`src/rtl/dvp_capture_ctrl.sv`:
```
// DVP capture sequencer: pairs camera bytes into RGB565 pixels, marks SOF/EOL and checks frame geometry.
// Build option DVP_CAPTURE_TESTPAT_EN adds testpat_sel, which replaces pixel data with {line, pixel} indices.
module dvp_capture_ctrl #(
    parameter int H_ACTIVE  = 640,
    parameter int V_ACTIVE  = 480,
    parameter bit MSB_FIRST = 1'b1,
    parameter bit VSYNC_POL = 1'b1
) (
    input  logic        clk,
    input  logic        rst,
    input  logic        enable,
    input  logic        cfg_ready,
    input  logic        vsync,
    input  logic        de,
    input  logic [7:0]  data,
`ifdef DVP_CAPTURE_TESTPAT_EN
    input  logic        testpat_sel,
`endif
    output logic [15:0] pix_data,
    output logic        pix_valid,
    output logic        pix_sof,
    output logic        pix_eol,
    output logic        frame_done,
    output logic        frame_err,
    output logic [15:0] frame_count,
    output logic        busy
);

    localparam int PW = $clog2(H_ACTIVE + 1);
    localparam int LW = $clog2(V_ACTIVE + 1);
    localparam logic [PW-1:0] PIX_MAX  = PW'(H_ACTIVE);
    localparam logic [PW-1:0] PIX_LAST = PW'(H_ACTIVE - 1);
    localparam logic [LW-1:0] LINE_MAX = LW'(V_ACTIVE);

    typedef enum logic [1:0] {
        S_IDLE,
        S_ARM,
        S_SYNC,
        S_ACTIVE
    } state_t;

    state_t          r_state;
    state_t          w_state_next;

    logic            r_vs_act;
    logic            r_de;
    logic            r_phase;
    logic [7:0]      r_first_byte;
    logic [PW-1:0]   r_pix_cnt;
    logic [LW-1:0]   r_line_cnt;
    logic            r_err;
    logic            r_sof_pending;

    logic            w_vs_act;
    logic            w_vs_rise;
    logic            w_vs_fall;
    logic            w_take_byte;
    logic            w_line_close;
    logic            w_frame_end;
    logic            w_pair;
    logic            w_emit;
    logic            w_drop;
    logic            w_close_bad;
    logic            w_end_bad;
    logic            w_err_next;
    logic [PW-1:0]   w_pix_inc;
    logic [LW-1:0]   w_line_inc;
    logic [LW-1:0]   w_line_at_end;
    logic [15:0]     w_cam_pix;
    logic [15:0]     w_pix_out;

    assign w_vs_act  = (vsync == VSYNC_POL);
    assign w_vs_rise = w_vs_act & ~r_vs_act;
    assign w_vs_fall = ~w_vs_act & r_vs_act;

    assign busy = (r_state != S_IDLE);

    always_ff @(posedge clk) begin
        if (rst) begin
            r_state <= S_IDLE;
        end else begin
            r_state <= w_state_next;
        end
    end

    // NOTE: every signal assigned here gets a default first, so no path leaves it unassigned and no latch is inferred.
    always_comb begin
        w_state_next = r_state;
        w_take_byte  = 1'b0;
        w_line_close = 1'b0;
        w_frame_end  = 1'b0;
        if (!cfg_ready) begin
            w_state_next = S_IDLE;
        end else begin
            unique case (r_state)
                S_IDLE: begin
                    if (enable) w_state_next = S_ARM;
                end
                S_ARM: begin
                    if (w_vs_rise) w_state_next = S_SYNC;
                end
                S_SYNC: begin
                    if (w_vs_fall) w_state_next = S_ACTIVE;
                end
                S_ACTIVE: begin
                    // A line still open when blanking starts is closed as if de had fallen.
                    w_line_close = r_de & (~de | w_vs_rise);
                    if (w_vs_rise) begin
                        w_frame_end  = 1'b1;
                        w_state_next = enable ? S_SYNC : S_IDLE;
                    end else begin
                        w_take_byte = de;
                    end
                end
                default: w_state_next = S_IDLE;
            endcase
        end
    end

    assign w_pix_inc  = (r_pix_cnt == PIX_MAX) ? r_pix_cnt : r_pix_cnt + PW'(1);
    assign w_line_inc = (r_line_cnt == LINE_MAX) ? r_line_cnt : r_line_cnt + LW'(1);

    assign w_pair = w_take_byte & r_phase;
    assign w_emit = w_pair & (r_pix_cnt < PIX_MAX) & (r_line_cnt < LINE_MAX);
    assign w_drop = w_pair & ~w_emit;

    assign w_close_bad   = w_line_close & (r_phase | (r_pix_cnt != PIX_MAX));
    assign w_line_at_end = w_line_close ? w_line_inc : r_line_cnt;
    assign w_end_bad     = w_frame_end & (w_line_at_end != LINE_MAX);
    assign w_err_next    = r_err | w_close_bad | w_drop | w_end_bad;

    assign w_cam_pix = MSB_FIRST ? {r_first_byte, data} : {data, r_first_byte};

`ifdef DVP_CAPTURE_TESTPAT_EN
    logic [15:0] w_line_ext;
    logic [15:0] w_pix_ext;
    assign w_line_ext = 16'(r_line_cnt);
    assign w_pix_ext  = 16'(r_pix_cnt);
    assign w_pix_out  = testpat_sel ? {w_line_ext[7:0], w_pix_ext[7:0]} : w_cam_pix;
`else
    assign w_pix_out  = w_cam_pix;
`endif

    // NOTE: clocked state uses non-blocking assignments so every register samples pre-edge values.
    always_ff @(posedge clk) begin
        if (rst) begin
            r_vs_act      <= 1'b0;
            r_de          <= 1'b0;
            r_phase       <= 1'b0;
            r_first_byte  <= '0;
            r_pix_cnt     <= '0;
            r_line_cnt    <= '0;
            r_err         <= 1'b0;
            r_sof_pending <= 1'b0;
            pix_data      <= '0;
            pix_valid     <= 1'b0;
            pix_sof       <= 1'b0;
            pix_eol       <= 1'b0;
            frame_done    <= 1'b0;
            frame_err     <= 1'b0;
            frame_count   <= '0;
        end else begin
            r_vs_act   <= w_vs_act;
            r_de       <= de;
            pix_valid  <= 1'b0;
            pix_sof    <= 1'b0;
            pix_eol    <= 1'b0;
            frame_done <= 1'b0;
            frame_err  <= 1'b0;

            if (r_state == S_SYNC) begin
                r_phase       <= 1'b0;
                r_pix_cnt     <= '0;
                r_line_cnt    <= '0;
                r_err         <= 1'b0;
                r_sof_pending <= 1'b1;
            end else begin
                r_err <= w_err_next;

                if (w_take_byte) begin
                    r_phase <= ~r_phase;
                    if (!r_phase) begin
                        r_first_byte <= data;
                    end else begin
                        r_pix_cnt <= w_pix_inc;
                    end
                end

                if (w_emit) begin
                    pix_valid     <= 1'b1;
                    pix_data      <= w_pix_out;
                    pix_sof       <= r_sof_pending;
                    pix_eol       <= (r_pix_cnt == PIX_LAST);
                    r_sof_pending <= 1'b0;
                end

                if (w_line_close) begin
                    r_phase    <= 1'b0;
                    r_pix_cnt  <= '0;
                    r_line_cnt <= w_line_inc;
                end

                if (w_frame_end) begin
                    frame_done  <= 1'b1;
                    frame_err   <= w_err_next;
                    frame_count <= frame_count + 16'd1;
                end
            end
        end
    end

endmodule

```
`config.mk`:
```
export PLATFORM = asap7
export DESIGN_NAME = dvp_capture_ctrl
export DESIGN_NICKNAME = d
export VERILOG_FILES = /design/src/rtl/dvp_capture_ctrl.sv
export SDC_FILE = /design/constraint.sdc
export NUM_CORES = 1
export LEC_CHECK = 0
export ABC_AREA = 1
export BUFFER_PORTS_ARGS = -buffer_cell BUFx4_ASAP7_75t_R
export CORE_MARGIN = 1
export CORE_UTILIZATION = 30
export CORNER = BC
export DETAILED_ROUTE_END_ITERATION = 8
export GPL_ROUTABILITY_DRIVEN = 0
export GPL_TIMING_DRIVEN = 0
export HOLD_SLACK_MARGIN = 10.0
export PLACE_DENSITY = 0.5
export SKIP_LAST_GASP = 1
export SYNTH_ARGS = -nofsm -noshare
export SYNTH_HDL_FRONTEND = slang
export SYNTH_SLANG_ARGS = --single-unit
```
`constraint.sdc`:
```
# times in ps, capacitances in fF
create_clock -name clk -period 510 [get_ports clk]
set_input_delay 51 -clock clk [delete_from_list [all_inputs] [get_ports clk]]
set_output_delay 51 -clock clk [all_outputs]
set_load 3 [all_outputs]
```
After elaboration in Yosys (flattened, before gate mapping):

Cells that the tools add are included.

* reductions and logical operators: 13
* eq/ne operators: 12
* order comparisons: 2
* $add $sub $neg: 3
* mux-type cells: 20
* bitwise gates (word level): 23

Operator list (number)
* $eq A10 B10 Y1 const B: 2
* $mux W9: 2
* $add A16 B1 Y16 const B: 1
* $mux W1: 12
* $add A10 B1 Y10 const B: 1
* $lt A10 B10 Y1 const B: 1
* $mux W2: 5
* $ne A10 B10 Y1 const B: 1
* $add A9 B1 Y9 const B: 1
* $and A1 B1 Y1: 9
* $eq A9 B9 Y1 const B: 1
* $lt A9 B9 Y1 const B: 1
* $ne A9 B9 Y1 const B: 1
* $not A1 Y1: 9
* $reduce_or A3 Y1: 3
* $ne A2 B2 Y1 const B: 4
* $pmux W2 S4: 1
* $reduce_and A3 Y1: 2
* $or A1 B1 Y1: 5
* $eq A2 B2 Y1 const B: 2
* $reduce_and A2 Y1: 2
* $reduce_and A4 Y1: 1
* $reduce_bool A2 Y1: 2
* $reduce_or A2 Y1: 2
* other kinds (2): 2

* word-level logic and storage cells: 89
* register bits: 71

Longest topological paths before layout:

Gate-level depths: netlist (run 1).

* depth in word-level cells: 12
* depth in mapped cells: 12

Least setup slack after synthesis (run 1):

OpenSTA, ideal clock, no wires.

* kind: register -> register
* start point: reg r_state[1]
* end point: reg frame_err
* data arrival time: 196.4 ps
* cell stages (with the launch flop): 12
* slack: 298.6 ps
* setup time: 15.0 ps
* clock period less this slack: 211.4 ps
* data required time: 495.0 ps
* cell sequence: DFFHQNx1 -> NOR2x2 -> NAND3x2 -> NOR2x2 -> BUFx12f -> OAI21x1 -> OAI21x1 -> NAND2x1 -> NOR2x1 -> NAND2x1 -> OAI21x1 -> AOI21x1

* word-level cells in the longest chain between the ends: 10
* elaborated cells between the ends (all ways): 22
* those cells by class: eq/ne (3); mux (7); bitwise (11); reduce/logical (1)

RTL lines
* from (decl): line 42 `state_t r_state;`
* from (signal assigned): line 82 `r_state <= w_state_next;`
* $eq A2 B2 Y1: line 95 `unique case (r_state)`
* $mux W1: line 95
* $mux W1: line 92 `if (!cfg_ready) begin`
* $and A1 B1 Y1: line 123 `assign w_pair = w_take_byte & r_phase;`
* $and A1 B1 Y1 (2 in series): line 124 `assign w_emit = w_pair & (r_pix_cnt < PIX_MAX) & (r_line_cnt < LINE_MAX);`
* $not A1 Y1 (no source line)
* $and A1 B1 Y1: line 125 `assign w_drop = w_pair & ~w_emit;`
* $or A1 B1 Y1 (2 in series): line 130 `assign w_err_next = r_err | w_close_bad | w_drop | w_end_bad;`
* to (signal assigned): line 205 `frame_err <= w_err_next;`
* to (decl): line 24 `output logic frame_err,`

Parallel ways exist; a longest one is shown, timed or not.
A chain may end at the register's enable or synchronous reset.

Final worst setup path (run 1):

* start point: reg r_state[1]
* end point: reg pix_data[8]

* word-level cells in the longest chain between the ends: 7
* elaborated cells between the ends (all ways): 9
* those cells by class: eq/ne (2); mux (2); bitwise (4); reduce/logical (1)

RTL lines
* $eq A2 B2 Y1: line 95
* $mux W1: line 95
* $mux W1: line 92
* $and A1 B1 Y1: line 123
* $and A1 B1 Y1 (2 in series): line 124
* $reduce_and A2 Y1 (no source line) *
* to (signal assigned): line 191 `pix_data <= w_pix_out;`
* to (decl): line 19 `output logic [15:0] pix_data,`

Mark *: on every way between the ends. The rest lies on a longest branch, timed or not.

==> results of run 1 <==
-- metrics by stage --
stage               instances  power, mW
floorplan                 399      0.229
CTS                       559      0.392
detailed placement        543      0.235
global route              559      0.398
global placement          543      0.235
finish                    559      0.389
-- critical path, stage by stage (launching register included) --
cell and delay [ps]:
DFFHQNx1 56, NOR2x2 23, AND2x2 25, AND3x4 21, INVx2 8, NOR2x2 16
INVx2 21, BUFx3 24, OA21x2 18
-- power groups by stage --
stage | Combinational (mW) | Clock, mW | Sequential (mW)
after floorplan | 0.0113 | 0 | 0.218
after global placement | 0.0175 | 0 | 0.218
after detailed placement | 0.0176 | 0 | 0.218
after CTS | 0.0177 | 0.165 | 0.209
after global routing | 0.0184 | 0.171 | 0.209
final | 0.0175 | 0.162 | 0.209
-- per-layer routing --
| metal | up-vias | GRT usage | share of wire |
|---|---|---|---|
| M1 | 1380 | - | - |
| M5 | 0 | 0.0253 | 0.043 |
| M7 | - | 0 | 0 |
| M2 | 1770 | 0.119 | 0.45 |
| M4 | 38 | 0.0176 | 0.053 |
| M6 | 0 | 0 | 0 |
| M3 | 94 | 0.0953 | 0.45 |
-- cells by family after synthesis --
| group | Yosys count | synth area share |
|---|---|---|
| simple gates | 127 | 0.266 |
| buf+inv | 94 | 0.0943 |
| flops | 71 | 0.407 |
| xor+xnor | 7 | 0.0221 |
| compound gates | 100 | 0.210 |
-- state kept, by name, indices dropped and copies added (netlist names) --
register and count:
frame_count 16, frame_done 1, frame_err 1, pix_data 16, pix_eol 1, pix_sof 1
pix_valid 1, r_de 1, r_err 1, r_first_byte 8, r_line_cnt 9, r_phase 1
r_pix_cnt 10, r_sof_pending 1, r_state 2, r_vs_act 1
-- layout by cell type (no fill, tap or decap), drive strengths merged, types with 8 or more instances in the layout --
| cell type | instances |
|---|---|
| AO21 | 10 |
| BUF | 71 |
| AND3 | 22 |
| AND2 | 12 |
| INV | 89 |
| OA21 | 53 |
| OAI21 | 10 |
| NOR2 | 42 |
| NAND2 | 32 |
| AOI21 | 19 |
| DFFHQN | 71 |
| NAND3 | 8 |
-- how the worst min path moves through the flow --
stage | depth (start not counted) | start | to
final | 2 | vsync | r_vs_act
after global routing | 2 | vsync | r_vs_act
after CTS | 2 | vsync | r_vs_act
after detailed placement | 1 | frame_count[1] | frame_count[1]
after global placement | 1 | frame_count[1] | frame_count[1]
after floorplan | 1 | frame_count[1] | frame_count[1]
-- final cells by class --
cell class / count / area, sq um
clock inverters: 6 / 0.496
repair buffers: 50 / 5.10
clock buffers: 10 / 1.36
plain buffers: 11 / 1.11
fillers: 861 / 104
inverters: 83 / 3.69
multi-input cells: 234 / 25.4
well taps: 94 / 2.74
flip-flops and latches: 71 / 20.7
==> flow_metrics.tcl, run 1 <==
set metrics [dict create \
    end_kind "flip-flop" \
    wirelength_m2_um 412 \
    synth_top_cell_by_area "DFFHQNx1" \
    post_synth.cell_area_avg_sq_um 0.127 \
    crit_end "pix_data[8]" \
    numCtsBuffers 9 \
    grt_overflow 0 \
    period_minus_slack_ps 225 \
    die_y_um 15.0 \
    vdd_drop_max_mv 1.46 \
    p_int_mw 0.292 \
    reg2reg_from "r_state[1]" \
    fin_setup_tns_ps 0 \
    cts_tree "done" \
    fin_worst_skew_ps 2.87 \
    insertion_delay_ps 48 \
    syn_area_sq_um 50.9 \
    synth.distinct_cells 30 \
    drv_cap 0 \
    synthTopCellsByCount "INVx1, DFFHQNx1, OA21x2" \
    hold_violations 0 \
    cts.sinks 71 \
    antenna_cells 0 \
    tightest_slew_ps 56.9 \
    synth_area_leaders "DFFHQNx1, OA21x2, INVx1, NOR2x1, NAND2x1" \
    nets 474 \
    ys_seq_elements 71 \
    vias 3282 \
    via_per_inst 5.87 \
    cts_hold_buf 0 \
    power_frac_seq 0.539 \
    dp_hpwl_um 686 \
    initial_core_util 0.309 \
    ys.flop_type "DFFHQNx1" \
    synth_most_common_cell "INVx1" \
    crit_required_ps 550 \
    worst_setup_path_start_kind "flip-flop" \
    dr.pass1.iters 3 \
    r2r_slack_ps 285 \
    ios 52 \
    min_period_over_period 0.441 \
    grt_usage 0.0523 \
    power_switching_mw 0.0970 \
    grt_start_max_net_pins 14 \
    setup_violations 0 \
    grt_pass1_vias 3293 \
    rsz0062_at_grt "no" \
    drc 0 \
    area_growth_pct 19.1 \
    cts-root-buf "BUFx4" \
    ant_nets 0 \
    synth_warnings 1 \
    wire_per_inst_um 1.64 \
    report.final.slew_viol_count 0 \
    pre_cts_ws_ps 265 \
    yosysTopAreaCellShare 0.407 \
    slew_headroom 0.822 \
    cts_setup_buffers 0 \
    fin_ws_ps 285 \
    die_w_um 15.0 \
    syn_inst 399 \
    comb_power_share 0.045 \
    outcome "completed" \
    min_path_type "in -> reg" \
    ys_seq_area_frac 0.407 \
    p_leak_nw 40.0 \
    clk_pin_slew_worst_paths_ps 18 \
    cts_resized 0 \
    die_area_sq_um 226 \
    fmax_mhz 4450 \
    num_rows 47 \
    utilization 0.368 \
    core_area_sq_um 164 \
    power_frac_clock 0.416 \
    io_buffers 50 \
    synthArstFlopShare 0 \
    place_area_sq_um 58.7 \
    drive_above_1_share 0.374 \
    cp-startpoint "r_state[1]" \
    whs_ps 21.3 \
    p_per_area_nw_per_um2 6420 \
    drt_iter0_drc 49 \
    reg2reg_to "pix_data[8]" \
    cts_max_path_buffers 2 \
    h-tree-depth 3 \
    wl_m3_um 413 \
    wirelength_um 914 \
    fin_area_sq_um 60.6 \
    r2r_cells 8 \
    grt_pass1_wl_mm 1.51 \
    crit_fanout 10 \
    syn_nets 413 \
    wl_m4_um 48 \
    crit_type "reg -> reg" \
    critical_path_arrival_ps 265 \
    switching_share 0.250 \
]
Note: power is estimated with default switching activity, not from simulation.
==> run 2: changes to the inputs <==
- clock period: 510 -> 230 ps (I/O delays scaled with it)
==> flow_metrics.tcl, run 2 (synthesized netlist as in run 1, its figures left out) <==
set metrics [dict create \
    crit_end "pix_data[14]" \
    die_area_sq_um 226 \
    cp_cell_sequence "NOR2x1, NAND2x1, NOR2x1, AO21x1, NOR2x2, BUFx3, OA21x2, OA21x2" \
    dp_hpwl_um 686 \
    wire_per_inst_um 1.60 \
    min_period_over_period 0.960 \
    area_growth_pct 22.9 \
    final_cells 585 \
    cts_max_path_buffers 2 \
    crit_fanout 10 \
    vdd_drop_max_mv 3.26 \
    worst_setup_path_start_kind "flip-flop" \
    place_area_sq_um 58.7 \
    nFillCells 867 \
    fin_worst_skew_ps 2.81 \
    cp-startpoint "r_line_cnt[5]" \
    drv_cap 0 \
    min_path_type "in -> reg" \
    ant_nets 0 \
    path_buf_inv 1 \
    utilization 0.380 \
    reg2reg_to "pix_data[14]" \
    core_area_sq_um 164 \
    die_w_um 15.0 \
    reg.largest.list "frame_count: 16 flops, pix_data: 16 flops, r_pix_cnt: 10 flops" \
    hold_violations 0 \
    dp.cells 543 \
    r2r_cells 8 \
    drt_iter0_drc 49 \
    slowest_delay_ps 47 \
    slew_headroom 0.823 \
    final_cell_mix "INVx1, DFFHQNx1, BUFx4, OA21x2, NOR2x1" \
    report.final.slew_viol_count 0 \
    io_buffers 50 \
    ios 52 \
    outcome "completed" \
    numCtsBuffers 9 \
    r2r_slack_ps 9 \
    end_kind "flip-flop" \
    via_per_inst 5.81 \
    crit_required_ps 270 \
    cts-root-buf "BUFx4" \
    drive_above_1_share 0.409 \
    grt_overflow 0 \
    num_rows 47 \
    grt_pass1_wl_mm 1.55 \
    grt_pass1_vias 3404 \
    h-tree-depth 3 \
    dr.pass1.iters 3 \
    critical_path_arrival_ps 261 \
    insertion_delay_ps 48 \
    grt_usage 0.0535 \
    rsz0062_at_grt "no" \
    p_leak_nw 41.4 \
    period_minus_slack_ps 221 \
    cts_tree "done" \
    clk_pin_slew_worst_paths_ps 19 \
    p_per_area_nw_per_um2 14000 \
    crit_family "simple AND/OR/NAND/NOR gates" \
    vias 3397 \
    fin_setup_tns_ps 0 \
    cp.depth 8 \
    reg2reg_from "r_line_cnt[5]" \
    fmax_mhz 4530 \
    fin_area_sq_um 62.5 \
    grt_start_max_net_pins 14 \
    die_y_um 15.0 \
    layout_commonest_cell "INVx1" \
    crit_type "reg -> reg" \
    drc 0 \
    antenna_cells 0 \
    cp_slowest_cell "DFFHQNx1" \
    nets 500 \
    setup_violations 0 \
    wirelength_um 935 \
    cts.sinks 71 \
    tightest_slew_ps 56.7 \
    initial_core_util 0.309 \
]
run 2: cell count changes in the layout (fill, tap and decap cells not counted), sizes merged:
cell | previous run | this run
BUF | 71 | 97
run 2: worst min path at each step:
stage                              start        endpoint  slack [ps]  cells past startpoint
after floorplan                    vsync        r_vs_act          25                      1
after global placement    frame_count[1]  frame_count[1]          40                      1
after detailed placement  frame_count[1]  frame_count[1]          40                      1
after CTS                          vsync        r_vs_act          15                      4
after global routing               vsync        r_vs_act          14                      4
final                              vsync        r_vs_act          17                      4
run 2: layout make-up:
cell class	instances	area [sq um]	area share
Buffer	11	1.11	0.0177
Clock inverter	6	0.496	0.00793
Inverter	83	3.69	0.0590
Multi-Input combinational cell	234	25.4	0.406
Clock buffer	10	1.36	0.0217
Tap cell	94	2.74	0.0439
Timing Repair Buffer	76	7.03	0.112
Sequential cell	71	20.7	0.332
run 2: layer usage:
metal	up-vias	GRT usage	routed length, um
M1	1432	-	-
M2	1825	0.121	417
M3	97	0.0984	429
M4	43	0.0176	48
M5	0	0.0257	40
M6	0	0	0
M7	-	0	0
run 2: what timing repair did:
item	4_1_cts	5_1_grt
setup buffers	0	2
hold buffers	24	0
resized for setup	0	1
endpoints found under the setup margin	0	12
endpoints found under the hold margin	23	0
run 2: tightest hold or removal path: stages:
cell	delay (ps)
BUFx2	10
BUFx4	18
BUFx2	13
AND2x2	13
run 2: through the flow:
step	total power [mW]	hold slack [ps]	setup WS [ps]
after floorplan	0.508	25.2	18.6
after detailed placement	0.522	39.6	0.569
after CTS	0.878	15.0	3.64
after global routing	0.892	14.0	1.19
after global placement	0.522	39.8	-0.0415
final	0.872	17.1	9.24
run 2: power breakdown:
group | total (mW) | leakage, nW | internal, mW | switching (mW)
clock | 0.360 | 1.50 | 0.167 | 0.192
combinational | 0.0478 | 28.2 | 0.0223 | 0.0255
sequential | 0.464 | 11.8 | 0.464 | 0.000681
total | 0.872 | 41.4 | 0.653 | 0.219
==> run 3: changes to the inputs <==
- ABC_AREA: 1 -> 0
==> flow_metrics.tcl, run 3 <==
set metrics [dict create \
    slowest_delay_ps 48 \
    vdd_drop_max_mv 3.59 \
    insertion_delay_ps 48 \
    io_buffers 50 \
    synth_top_cell_by_area "DFFHQNx1" \
    whs_path_depth 4 \
    p_int_mw 0.650 \
    place_area_sq_um 53.9 \
    grt_usage 0.0529 \
    nets 460 \
    area_growth_pct 26.1 \
    initial_core_util 0.308 \
    reg2reg_from "r_vs_act" \
    h-tree-depth 3 \
    grt_util_m3 0.0929 \
    crit_family "simple AND/OR/NAND/NOR gates" \
    crit_type "reg -> reg" \
    min_to "frame_done" \
    reg2reg_to "frame_count[12]" \
    layout_commonest_cell "DFFHQNx1" \
    fin_worst_skew_ps 3.98 \
    wirelength_um 863 \
    path_buf_inv 1 \
    drc 0 \
    drt_iter0_drc 106 \
    cp.depth 7 \
    period_minus_slack_ps 226 \
    power_switching_mw 0.200 \
    cp_cell_sequence "NAND2x2, OR5x1, OR5x1, BUFx3, OR3x1, XNOR2x2, AND2x2" \
    synth.distinct_cells 31 \
    num_rows 45 \
    rsz0062_at_grt "yes" \
    worst_setup_path_start_kind "flip-flop" \
    cts-root-buf "BUFx4" \
    synthTopCellsByCount "DFFHQNx1, INVx1, NAND2x1" \
    ys_seq_area_frac 0.448 \
    grt_overflow 0 \
    synthSimpleGateAreaFrac 0.278 \
    syn_area_sq_um 46.2 \
    die_y_um 14.4 \
    end_kind "flip-flop" \
    use_m4 0.0243 \
    antenna_cells 0 \
    post_synth.cell_area_avg_sq_um 0.132 \
    report.final.slew_viol_count 0 \
    critical_path_arrival_ps 268 \
    setup_violations 0 \
    crit_required_ps 272 \
    min_path_type "in -> reg" \
    reg.largest.list "frame_count: 16 flops, pix_data: 16 flops, r_pix_cnt: 10 flops" \
    final_cell_mix "DFFHQNx1, BUFx4, INVx1, BUFx2, NAND2x1" \
    hold_path_startpoint "rst" \
    dr.pass1.iters 3 \
    dp_hpwl_um 627 \
    cp-startpoint "r_vs_act" \
    r2r_cells 7 \
    drv_cap 0 \
    drive_above_1_share 0.423 \
    syn_inst 350 \
    cp_slowest_cell "DFFHQNx1" \
    cts_tree "done" \
    vias 3243 \
    ys_seq_elements 71 \
    synth-xor-area-share 0.0454 \
    cts.sinks 71 \
    pre_cts_ws_ps -26.7 \
    utilization 0.388 \
    synth_area_leaders "DFFHQNx1, OA211x2, NAND2x1, INVx1, AND3x1" \
    r2r_slack_ps 4 \
    fmax_mhz 4420 \
    cts_max_path_buffers 2 \
    synth_warnings 1 \
    die_w_um 14.4 \
    die_area_sq_um 208 \
    p_total_mw 0.850 \
    synth-compound-area-share 0.154 \
    syn_nets 364 \
    power_frac_clock 0.400 \
    comb_power_share 0.052 \
    clk_pin_slew_worst_paths_ps 19 \
    grt_start_max_net_pins 13 \
    switching_share 0.236 \
    fin_ws_ps 3.74 \
    power_frac_seq 0.547 \
    p_per_area_nw_per_um2 14600 \
    min_period_over_period 0.984 \
    grtUsagem2 0.121 \
    synth_fa_ha_area_frac 0 \
    ios 52 \
    p_leak_nw 39.0 \
    synthArstFlopShare 0 \
    crit_fanout 7 \
    ant_nets 0 \
    yosysTopAreaCellShare 0.448 \
    tightest_slew_ps 48.9 \
    grt_pass1_wl_mm 1.41 \
    synth_comb_area_leader "simple AND/OR/NAND/NOR gates" \
    outcome "completed" \
    core_area_sq_um 150 \
    numCtsBuffers 9 \
    fin_area_sq_um 58.3 \
    hold_violations 0 \
    wire_per_inst_um 1.60 \
    via_per_inst 6.02 \
    top_usage_layer "M2" \
    grt_pass1_vias 3112 \
    fin_setup_tns_ps 0 \
    ys.flop_type "DFFHQNx1" \
    synth_most_common_cell "DFFHQNx1" \
    crit_top_cell "OR5x1" \
    slew_headroom 0.847 \
]
run 3: cell count changes after synthesis, moves of 7 or more:
| cell | change |
|---|---|
| AND2x2 | +10 |
| AOI21x1 | -17 |
| INVx1 | -26 |
| NOR2x1 | -27 |
| OA211x2 | +21 |
| OA21x2 | -50 |
| OR3x1 | +15 |
| OR4x1 | +10 |
| XNOR2x2 | +7 |
run 3: power by group through the flow:
stage          clock [mW]  combinational, mW  sequential, mW
2_1_floorplan           0             0.0194           0.483
3_3_place_gp            0             0.0331           0.483
3_5_place_dp            0             0.0330           0.483
4_1_cts             0.348             0.0417           0.465
5_1_grt             0.360             0.0467           0.465
6_report            0.340             0.0443           0.465
run 3: repair_timing:
item	in CTS	in global routing
resized for setup	1	1
endpoints found under the setup margin	5	4
hold endpoints to repair	23	12
setup buffers	7	2
pin swaps	5	4
hold buffers	21	7
run 3: per-layer routing:
layer	wire (um)	part of all wire	vias to the layer above
M2	399	0.46	1725
M1	-	-	1371
M4	53	0.061	35
M7	0	0	-
M3	379	0.44	112
M6	0	0	0
M5	30	0.035	0
run 3: worst max-delay path by stage:
stage                     slack, ps         endpoint
after floorplan                 -14  frame_count[15]
after global placement          -26  frame_count[15]
after detailed placement        -27  frame_count[15]
after CTS                        -2  frame_count[15]
after global routing             -3  frame_count[12]
final                             4  frame_count[12]
run 3: worst reg2reg max path: stages, from the launching register on:
cell      delay (ps)
DFFHQNx1          48
NAND2x2           14
OR5x1             38
OR5x1             40
BUFx3             18
OR3x1             26
XNOR2x2           23
AND2x2            14
run 3: final cells by class:
class	instances	area [sq um]
Multi-Input combinational cell	212	22.1
Sequential cell	71	20.7
Clock inverter	4	0.350
Tap cell	90	2.62
Timing Repair Buffer	87	7.93
Buffer	12	0.875
Clock buffer	10	1.36
Inverter	53	2.32
Fill cell	734	92.0
run 3: stage by stage:
stage | instances | hold WS [ps]
3_3_place_gp | 490 | 41.2
3_5_place_dp | 490 | 40.9
6_report | 539 | 14.1
2_1_floorplan | 350 | 22.5
4_1_cts | 532 | 10.1
5_1_grt | 539 | 12.8
run 3: cells by family (layout without fill, tap and decap cells):
| group | count (synthesis) | in the layout |
|---|---|---|
| buffers and inverters | 67 | 166 |
| DFF | 71 | 71 |
| xor gates and xnor gates | 13 | 13 |
| and+or+nand+nor | 139 | 139 |
| AOI/OAI and AO/OA | 60 | 60 |
